$ cat src/rtl/custom_instr_rand_mc_pkg.sv
// Shared constants, FSM encoding and seed helper for the multicycle
// Xorshift128 custom instruction.
package custom_instr_rand_pkg;

  localparam logic [2:0] OP_NEXT     = 3'd0;
  localparam logic [2:0] OP_PEEK     = 3'd1;
  localparam logic [2:0] OP_SEED     = 3'd2;
  localparam logic [2:0] OP_RANGE    = 3'd3;
  localparam logic [2:0] OP_RESET_CH = 3'd4;

  localparam int unsigned MUL_STEPS = 32;

  localparam logic [31:0] DEF_SEED_X      = 32'd123456789;
  localparam logic [31:0] DEF_SEED_Y      = 32'd362436069;
  localparam logic [31:0] DEF_SEED_Z      = 32'd521288629;
  localparam logic [31:0] DEF_SEED_W      = 32'd88675123;
  localparam logic [31:0] DEF_SEED_STRIDE = 32'h9E3779B9;

  typedef enum logic [1:0] {
    ST_IDLE,
    ST_MUL,
    ST_RESP
  } state_e;

  // Default word for channel ch: base + ch*stride (mod 2^32)
  function automatic logic [31:0] chan_seed(input logic [31:0] base,
                                            input logic [31:0] stride,
                                            input int unsigned ch);
    return base + (32'(ch) * stride);
  endfunction

endpackage

$ cat src/rtl/custom_instr_rand_mc_if.sv
// NiosII custom-instruction port bundle (clk/reset_n stay plain ports).
interface custom_instr_rand_mc_if;
  logic        clk_en;
  logic        start;
  logic [7:0]  n;
  logic [31:0] dataa;
  logic [31:0] datab;
  logic [31:0] result;
  logic        done;

  modport master (output clk_en, start, n, dataa, datab, input result, done);
  modport slave  (input clk_en, start, n, dataa, datab, output result, done);
endinterface

$ cat src/rtl/custom_instr_rand_mc_channel.sv
// One Xorshift128 generator: step logic, guarded seed-word write,
// restore-to-default, and held w / selected-word read outputs.
module rand_channel
  import custom_instr_rand_pkg::*;
#(
  parameter logic [31:0] P_X = DEF_SEED_X,
  parameter logic [31:0] P_Y = DEF_SEED_Y,
  parameter logic [31:0] P_Z = DEF_SEED_Z,
  parameter logic [31:0] P_W = DEF_SEED_W
) (
  input  logic        i_clk,
  input  logic        i_rst_n,
  input  logic        i_adv,
  input  logic        i_wr,
  input  logic        i_restore,
  input  logic [1:0]  i_wsel,
  input  logic [31:0] i_wdata,
  output logic [31:0] o_w,
  output logic [31:0] o_rd
);

  logic [31:0] r_x, r_y, r_z, r_w;
  logic [31:0] w_t, w_step_w;
  logic [31:0] w_nx, w_ny, w_nz, w_nw;

  // Xorshift128 next-w term
  always_comb begin
    w_t      = r_x ^ (r_x << 11);
    w_step_w = r_w ^ (r_w >> 19) ^ w_t ^ (w_t >> 8);
  end

  // Seed-word write with all-zero lock-up guard on w
  always_comb begin
    w_nx = r_x;
    w_ny = r_y;
    w_nz = r_z;
    w_nw = r_w;
    case (i_wsel)
      2'd0:    w_nx = i_wdata;
      2'd1:    w_ny = i_wdata;
      2'd2:    w_nz = i_wdata;
      default: w_nw = i_wdata;
    endcase
    if ({w_nx, w_ny, w_nz, w_nw} == '0) w_nw = 32'h0000_0001;
  end

  // Old value of the selected word, returned by SEED
  always_comb begin
    case (i_wsel)
      2'd0:    o_rd = r_x;
      2'd1:    o_rd = r_y;
      2'd2:    o_rd = r_z;
      default: o_rd = r_w;
    endcase
  end

  assign o_w = r_w;

  // Generator state: restore has priority over write, write over advance
  always_ff @(posedge i_clk or negedge i_rst_n) begin
    if (!i_rst_n) begin
      r_x <= P_X;
      r_y <= P_Y;
      r_z <= P_Z;
      r_w <= P_W;
    end else if (i_restore) begin
      r_x <= P_X;
      r_y <= P_Y;
      r_z <= P_Z;
      r_w <= P_W;
    end else if (i_wr) begin
      r_x <= w_nx;
      r_y <= w_ny;
      r_z <= w_nz;
      r_w <= w_nw;
    end else if (i_adv) begin
      r_x <= r_y;
      r_y <= r_z;
      r_z <= r_w;
      r_w <= w_step_w;
    end
  end

endmodule

$ cat src/rtl/custom_instr_rand_mc.sv
// Multicycle NiosII custom instruction: CHANNELS Xorshift128 generators
// plus floor(w*dataa/2^32) via a 32-step shift-add multiplier.
module custom_instr_rand_mc
  import custom_instr_rand_pkg::*;
#(
  parameter int unsigned CHANNELS    = 2,
  parameter logic [31:0] SEED_X      = DEF_SEED_X,
  parameter logic [31:0] SEED_Y      = DEF_SEED_Y,
  parameter logic [31:0] SEED_Z      = DEF_SEED_Z,
  parameter logic [31:0] SEED_W      = DEF_SEED_W,
  parameter logic [31:0] SEED_STRIDE = DEF_SEED_STRIDE
) (
  input  logic                  clk,
  input  logic                  reset_n,
  custom_instr_rand_mc_if.slave bus
);

  logic [2:0]          w_op;
  logic [1:0]          w_ch;
  logic                w_accept;
  logic [CHANNELS-1:0] w_adv, w_wr, w_rst;
  logic [31:0]         w_ch_w  [CHANNELS];
  logic [31:0]         w_ch_rd [CHANNELS];
  logic [31:0]         w_sel_w, w_sel_rd, w_imm;
  logic [63:0]         w_acc_next;
  logic                w_unused;

  state_e      r_state;
  logic [63:0] r_mcand;
  logic [31:0] r_mplier;
  logic [63:0] r_acc;
  logic [4:0]  r_cnt;
  logic [31:0] r_result;
  logic        r_done;

  assign w_op     = bus.n[2:0];
  assign w_ch     = bus.n[4:3];
  assign w_accept = bus.clk_en && bus.start && (r_state == ST_IDLE);
  assign w_unused = ^{bus.n[7:5], bus.datab[31:2]};

  for (genvar g = 0; g < CHANNELS; g++) begin : g_ch
    rand_channel #(
      .P_X(chan_seed(SEED_X, SEED_STRIDE, g)),
      .P_Y(chan_seed(SEED_Y, SEED_STRIDE, g)),
      .P_Z(chan_seed(SEED_Z, SEED_STRIDE, g)),
      .P_W(chan_seed(SEED_W, SEED_STRIDE, g))
    ) u_ch (
      .i_clk    (clk),
      .i_rst_n  (reset_n),
      .i_adv    (w_adv[g]),
      .i_wr     (w_wr[g]),
      .i_restore(w_rst[g]),
      .i_wsel   (bus.datab[1:0]),
      .i_wdata  (bus.dataa),
      .o_w      (w_ch_w[g]),
      .o_rd     (w_ch_rd[g])
    );
  end

  // Channel select and per-channel strobes; an absent channel reads as 0 and gets no strobe
  always_comb begin
    w_sel_w  = '0;
    w_sel_rd = '0;
    w_adv    = '0;
    w_wr     = '0;
    w_rst    = '0;
    for (int unsigned c = 0; c < CHANNELS; c++) begin
      if (w_ch == 2'(c)) begin
        w_sel_w  = w_ch_w[c];
        w_sel_rd = w_ch_rd[c];
        if (w_accept) begin
          w_adv[c] = (w_op == OP_NEXT) || (w_op == OP_RANGE);
          w_wr[c]  = (w_op == OP_SEED);
          w_rst[c] = (w_op == OP_RESET_CH);
        end
      end
    end
  end

  // Immediate result for single-cycle opcodes
  always_comb begin
    case (w_op)
      OP_NEXT, OP_PEEK: w_imm = w_sel_w;
      OP_SEED:          w_imm = w_sel_rd;
      default:          w_imm = '0;
    endcase
  end

  // One shift-add step
  assign w_acc_next = r_acc + (r_mplier[0] ? r_mcand : '0);

  // Control FSM; non-RANGE results are staged in r_acc[63:32] so RESP has one load path
  always_ff @(posedge clk or negedge reset_n) begin
    if (!reset_n) begin
      r_state  <= ST_IDLE;
      r_mcand  <= '0;
      r_mplier <= '0;
      r_acc    <= '0;
      r_cnt    <= '0;
      r_result <= '0;
      r_done   <= 1'b0;
    end else if (bus.clk_en) begin
      case (r_state)
        ST_IDLE: begin
          r_done <= 1'b0;
          if (bus.start) begin
            if (w_op == OP_RANGE) begin
              r_mcand  <= {32'b0, w_sel_w};
              r_mplier <= bus.dataa;
              r_acc    <= '0;
              r_cnt    <= '0;
              r_state  <= ST_MUL;
            end else begin
              r_acc   <= {w_imm, 32'b0};
              r_state <= ST_RESP;
            end
          end
        end
        ST_MUL: begin
          r_acc    <= w_acc_next;
          r_mcand  <= r_mcand << 1;
          r_mplier <= r_mplier >> 1;
          r_cnt    <= r_cnt + 5'd1;
          if (r_cnt == 5'(MUL_STEPS - 1)) r_state <= ST_RESP;
        end
        ST_RESP: begin
          r_result <= r_acc[63:32];
          r_done   <= 1'b1;
          r_state  <= ST_IDLE;
        end
        default: r_state <= ST_IDLE;
      endcase
    end
  end

  assign bus.result = r_result;
  assign bus.done   = r_done;

endmodule

$ cat src/flat_wrapper.sv
// flat-port wrapper written by rule: the top's interface ports become plain ports
module custom_instr_rand_mc_flat import custom_instr_rand_pkg::*;
#(
  parameter int unsigned CHANNELS    = 2,
  parameter logic [31:0] SEED_X      = DEF_SEED_X,
  parameter logic [31:0] SEED_Y      = DEF_SEED_Y,
  parameter logic [31:0] SEED_Z      = DEF_SEED_Z,
  parameter logic [31:0] SEED_W      = DEF_SEED_W,
  parameter logic [31:0] SEED_STRIDE = DEF_SEED_STRIDE
)
  (clk, reset_n, bus_clk_en, bus_start, bus_n, bus_dataa, bus_datab, bus_result, bus_done);
  custom_instr_rand_mc_if bus_i ();
  input  logic clk;
  input  logic reset_n;
  input wire logic [$bits(bus_i.clk_en)-1:0] bus_clk_en;
  input wire logic [$bits(bus_i.start)-1:0] bus_start;
  input wire logic [$bits(bus_i.n)-1:0] bus_n;
  input wire logic [$bits(bus_i.dataa)-1:0] bus_dataa;
  input wire logic [$bits(bus_i.datab)-1:0] bus_datab;
  output wire logic [$bits(bus_i.result)-1:0] bus_result;
  output wire logic [$bits(bus_i.done)-1:0] bus_done;
  assign bus_i.clk_en = bus_clk_en;
  assign bus_i.start = bus_start;
  assign bus_i.n = bus_n;
  assign bus_i.dataa = bus_dataa;
  assign bus_i.datab = bus_datab;
  assign bus_result = bus_i.result;
  assign bus_done = bus_i.done;
  custom_instr_rand_mc #(.CHANNELS(CHANNELS), .SEED_X(SEED_X), .SEED_Y(SEED_Y), .SEED_Z(SEED_Z), .SEED_W(SEED_W), .SEED_STRIDE(SEED_STRIDE)) u_core (.clk(clk), .reset_n(reset_n), .bus(bus_i));
endmodule
$ cat config.mk
export PLATFORM = ihp-sg13g2
export DESIGN_NAME = custom_instr_rand_mc_flat
export DESIGN_NICKNAME = d
export VERILOG_FILES = /design/src/rtl/custom_instr_rand_mc_pkg.sv /design/src/rtl/custom_instr_rand_mc_if.sv /design/src/rtl/custom_instr_rand_mc_channel.sv /design/src/rtl/custom_instr_rand_mc.sv /design/src/flat_wrapper.sv
export SDC_FILE = /design/constraint.sdc
export NUM_CORES = 2
export LEC_CHECK = 0
export BUFFER_PORTS_ARGS = -buffer_cell sg13g2_buf_2
export CAP_MARGIN = 5
export CORE_MARGIN = 20
export CORE_UTILIZATION = 53
export DETAILED_ROUTE_END_ITERATION = 7
export PLACE_DENSITY = 0.82
export SYNTH_ARGS = -nofsm -noshare
export SYNTH_HDL_FRONTEND = slang
export SYNTH_HIERARCHICAL = 1
export SYNTH_SLANG_ARGS = --single-unit
$ cat constraint.sdc
create_clock -name clk -period 2.2 [get_ports clk]
set_clock_uncertainty 0.05 [all_clocks]
set_input_delay 0.11 -clock clk [delete_from_list [all_inputs] [get_ports clk]]
set_output_delay 0.11 -clock clk [all_outputs]
set_load 0.05 [all_outputs]
==> Yosys cells after proc, flatten, opt, wreduce, memory -nomap -nowiden <==
Index checks and enable logic that the tools add are counted.
W data, S select, Z words.
{ "totals": {"register_bits": 456, "word_cells": 126, "out_inout_bits": 33} }
{ "op_classes": {"addsub": 2, "n_reduce_logical": 20, "eq_ne": 13, "bitwise_logic": 8, "mux": 68} }
{ "op_table": {"columns": ["operator", "count"], "rows": [
  ["$mux W32", 40],
  ["$mux W64", 5],
  ["$logic_not A128 Y1", 2],
  ["$pmux W64 S2", 2],
  ["$pmux W32 S3", 2],
  ["$pmux W32 S2", 2],
  ["$xor A32 B32 Y32", 4],
  ["$add A64 B64 Y64", 1],
  ["$xor A32 B13 Y32", 2],
  ["$xor A32 B24 Y32", 2],
  ["$mux W5", 2],
  ["$pmux W5 S2", 1],
  ["$mux W1", 9],
  ["$eq A2 B1 Y1 const B", 3],
  ["$eq A3 B2 Y1 const B", 2],
  ["$logic_not A2 Y1", 3],
  ["$mux W2", 3],
  ["$reduce_and A3 Y1", 2],
  ["$reduce_bool A3 Y1", 2],
  ["$add A5 B1 Y5 const B", 1],
  ["$eq A5 B5 Y1 const B", 1],
  ["$eq A2 B2 Y1 const B", 2],
  ["$ne A2 B2 Y1 const B", 2],
  ["$pmux W2 S2", 1],
  ["other kinds (12)", 15]
]} }

==> Depth between registers and ports, before layout <==
{ "logic_depth": {"depth_word": 8, "ltp_mapped": 21, "ltp_nobuf": 14} }

==> Modules after synthesis <==
Netlist, hierarchy kept.
{ "modules_own_cells": {"columns": ["mod", "cells_per_inst", "instances", "area_per_inst_um2"], "rows": [
  ["custom_instr_rand_mc", 2505, 1, 31803.5],
  ["rand_channel (u_core.g_ch[0].u_ch)", 1244, 1, 17928.0],
  ["rand_channel (u_core.g_ch[1].u_ch)", 1201, 1, 17307.1]
]} }

==> Least setup slack after synthesis <==
Ideal clock, no wire load.
{ "synth_path": {"kind": "register to register", "from": "reg u_core.r_acc[0]", "to": "reg u_core.r_acc[56]", "path_stages_with_launch": 20, "arrival_time_ns": 2.176, "period_less_slack_ns": 2.352, "slack_ns": -0.152, "n_path_buf": 5, "required_time_ns": 2.024, "path_cell_list": "dfrbpq_1 buf_16 nand3_1 and2_1 a221oi_1 buf_8 a22oi_1 buf_4 a21o_1 buf_4 a21o_1 a221oi_1 nand3b_1 buf_4 a221oi_1 o21ai_1 xor2_1 nor3_1 a221oi_1 o21ai_1"} }
{ "synth_via": {"elab_chain_len": 2} }
{ "synth_lines": {"columns": ["item", "line", "rtl"], "rows": [
  ["from (decl)", "custom_instr_rand_mc.sv:31", "logic [63:0] r_acc;"],
  ["from (signal assigned)", "custom_instr_rand_mc.sv:114", "r_acc <= {w_imm, 32'b0};"],
  ["from (signal assigned)", "custom_instr_rand_mc.sv:120", "r_acc <= w_acc_next;"],
  ["$add A64 B64 Y64", "custom_instr_rand_mc.sv:90", "assign w_acc_next = r_acc + (r_mplier[0] ? r_mcand : '0);"],
  ["$pmux W64 S2", "custom_instr_rand_mc.sv:103", "case (r_state)"]
]} }
Every way passes these cells.
A chain may end at the register's enable or synchronous reset.

==> Worst setup path after layout <==
{ "layout_path": {"from": "reg u_core.r_acc[2]", "to": "reg u_core.r_acc[59]"} }
The elaborated chain is that of the path after synthesis.

==> results by group <==
Status
  • Status: finished with violations
  • Failing checks: max-fanout violations, negative setup slack

Hold path
  • Hold Crit Depth: 2
  • HP Class: primary input to flip-flop
  • Hold_sp: bus_dataa[10]
  • Worst hold endpoint: u_core/g_ch[1].u_ch/r_x[10]

Worst setup path
  • CP required: between 2000 and 2500 ps
  • WS Path Type: flip-flop to flip-flop
  • Most Frequent Cell on Critical Path: o21ai_1
  • Crit-path cells: a22oi_1, and2_1, a221oi_1, buf_2, buf_8, o21ai_1, nor3_2, o21ai_1, buf_2, nand3_1, a221oi_1, o21ai_1, buf_1, buf_2, xor2_1, nor3_2, a221oi_1, o21ai_1
  • R2R Setup Slk: -340 ps
  • R2R depth: 18
  • Worst path top cell family by delay: compound AO/OA/AOI/OAI gates
  • Critical path arrival: about 2700 ps
  • Worst path slowest cell: a221oi_1
  • Worst-path fanout max: 4
  • Critical Path End Type: flip-flop
  • Startpoint types: flip-flop
  • Worst R2R End: u_core/r_acc[59]
  • CP bufs+invs: 5
  • Worst R2R Start: u_core/r_acc[2]
  • Worst path max stage delay: 290 ps

Routing
  • Drc violations: 0
  • WL final: 203,000 um
  • DRT iter0 DRCs: approximately 5,000
  • Final ANT Viol Nets: 0
  • Mean routed wirelength per cell: 35.9 um
  • Routed vias/inst: 7.59
  • Via total after detailed routing: 42,784
  • Initial DRT Pass Iterations: 7

Clocking
  • H-tree levels: 4
  • CTS Sinks: 456
  • Clk buf depth: 3
  • Worst-skew pair later-pin latency: 340 ps
  • Clock root cell: buf_16
  • CTS buffer count: 74
  • CTS clock-pin slew for the worst setup and hold paths: roughly 30 ps
  • CTS tree: done

Power
  • Logic pwr share: 0.382
  • Internal cell power: approximately 28 mW
  • Max IR drop VDD: 16.0 mV
  • Sw Share: 0.353
  • Clock share of power: 0.188
  • Pwr dens: 569 mW/mm2
  • P_sw: 15.2 mW
  • Pleak: 3580 nW
  • Reg power frac: 0.430

Placed design
  • Worst slack at placement: -367 ps
  • Count of input and output buffers: 75
  • GPL Wtd Cong: 0.690
  • Detailed Place HPWL: 157,000 um

Yosys
  • Post-synthesis sequential area ratio: 0.333
  • #FFs+latches synth: ~460
  • Synth cell types: 40
  • Syn. warnings: 6
  • Mapped Area: 0.0670 mm2
  • Syn_area_per_cell: 13.5 um2
  • Syn Nets: approximately 5,000
  • Most used flip-flop cell after synthesis: dfrbpq_1
  • Cells after synthesis: slightly below 5,000

Cells and area
  • Fillcell total: 6,479
  • Share of cells above drive strength 1: 0.0821
  • Diodes inserted: 0
  • Final net count: between 5,000 and 6,000
  • Area delta synth->final: 12.6%

Die
  • Die Y: between 300 and 400 um
  • Starting Density: 0.537
  • Die area: 0.157 mm2
  • Ports: about 110
  • DIE WIDTH: around 400 um
  • TAP cells: 0
  • Num rows: 93
  • CORE AREA: 0.125 mm2

STA
  • PnR worst setup slack: -337 ps
  • RSZ-0062 raised after global routing: true
  • Max transition margin: 0.798
  • Final hold vios: 0
  • Max-slew violations: 0
  • Maximum clock frequency: between 300 and 400 MHz
  • Final setup vio count: 32
  • Hold WS: 55.3 ps
  • Worst Tran Pin Value: 507 ps
  • Final period utilization: 1.15
  • Tmin final: 2540 ps
  • Max-fanout violation count: 1

Global route
  • Largest net degree at the start of global routing: 17
  • Global Route Usage Sum: 0.163
  • Initial antenna violation count: 0
  • First-pass GRT wire length: 294,000 um
  • Number of global-route vias before repair: 38,611
  • Total grt overflow: 0

Job
  • Max-cap viol count: 0
## metal layers
metal / wire [um] / track usage / vias to the layer above
Metal2: 77800 / 0.359 / 19188
Metal1: - / - / 18848
Metal3: 86400 / 0.258 / 4144
Metal5: 5760 / 0.00744 / -
Metal4: 32600 / 0.0402 / 604
## Yosys cell counts (all sizes together), types with 107 or more instances
library cell,instances,share of area
nand3,113,0.015
and2,114,0.015
a21oi,384,0.052
nor2,280,0.031
inv,349,0.028
xnor2,201,0.044
a221oi,151,0.033
o21ai,721,0.098
nor3,107,0.015
a22oi,234,0.038
nor2b,120,0.017
dfrbpq,456,0.33
nand2,486,0.053
buf,631,0.089
## worst reg2reg max path, delay by kind of cell (launching register included)
kind	cells	stage delay (ps)
AO/OA/AOI/OAI	8	1070
buffers and inverters	5	500
AND/OR/NAND/NOR	4	440
flip-flops	1	200
XOR/XNOR	1	170
## placed cells by master (no fill, tap or decap), drive strengths merged, types with 12 or more instances in the layout
master	n
mux2	83
nand4	50
a21oi	384
nor2b	120
dlygate4sd3	16
nand2	486
xor2	93
o21ai	721
xnor2	201
inv	349
or2	31
nand3	113
or4	15
buf	1305
nand2b	84
a221oi	151
dfrbpq	456
mux4	64
nor3	107
nor4	65
a22oi	234
a21o	71
and2	114
nand3b	19
nor2	280
or3	12
## registers in the layout, indices dropped and copies added, names as in the netlist
register / flops
u_core/g_ch.u_ch/r_z: 64
u_core/bus.result: 32
u_core/g_ch.u_ch/r_x: 64
u_core/r_acc: 64
u_core/g_ch.u_ch/o_w: 64
u_core/r_mcand: 64
u_core/g_ch.u_ch/r_y: 64
u_core/r_mplier: 32
u_core/r_state: 2
u_core/r_cnt: 5
u_core/bus.done: 1
## final cells by class
cell class	instances	area [um2]	share of cell area
multi-input combinational	3514	37100	0.492
inverter	349	1910	0.0253
clock buffer	81	3670	0.0487
sequential	456	22400	0.296
timing repair buffer	1240	10400	0.138
## metrics by stage
stage	setup TNS, ps	instances	utilization	cell area (um2)	power, mW
4_1_cts	-2600	5621	0.601	75000	42.0
3_5_place_dp	-5710	5463	0.564	70400	33.6
5_1_grt	-9920	5640	0.605	75500	44.6
2_1_floorplan	-226	4950	-	67100	28.4
6_report	-5700	5640	0.605	75500	43.0
3_3_place_gp	-3670	5463	0.564	70400	33.0
## power groups by stage
stage	sequential, mW	clock (mW)	combinational [mW]
after global placement	18.2	0	14.8
after detailed placement	18.3	0	15.2
after CTS	18.3	8.04	15.7
after floorplan	16.5	0	11.9
after global routing	18.6	8.36	17.6
final	18.5	8.09	16.4
## worst max-delay path by stage
stage                             startpoint                to  slack (ps)  cells after the start
after floorplan              u_core/r_acc[0]  u_core/r_acc[56]        -120                     19
after global placement    u_core/r_mplier[0]  u_core/r_acc[55]        -300                     19
after detailed placement  u_core/r_mplier[0]  u_core/r_acc[55]        -370                     19
after CTS                 u_core/r_mplier[0]  u_core/r_acc[63]        -200                     18
after global routing      u_core/r_mcand[22]  u_core/r_acc[49]        -480                     20
final                        u_core/r_acc[2]  u_core/r_acc[59]        -340                     18
## cell families after synthesis
logic type,after synthesis,synth area share
xor+xnor,294,0.0637
simple gates,1512,0.193
flops,456,0.333
mux,147,0.0588
compound gates,1561,0.234
buf+inv,980,0.117
## repair_timing
action | 4_1_cts | 5_1_grt
setup buffers | 68 | 37
hold buffers | 16 | 0
resized for setup | 56 | 70
endpoints found under the hold margin | 21 | 0
setup endpoints to repair | 33 | 186
pin swaps | 69 | 83
(Power assumes the default switching activity.)
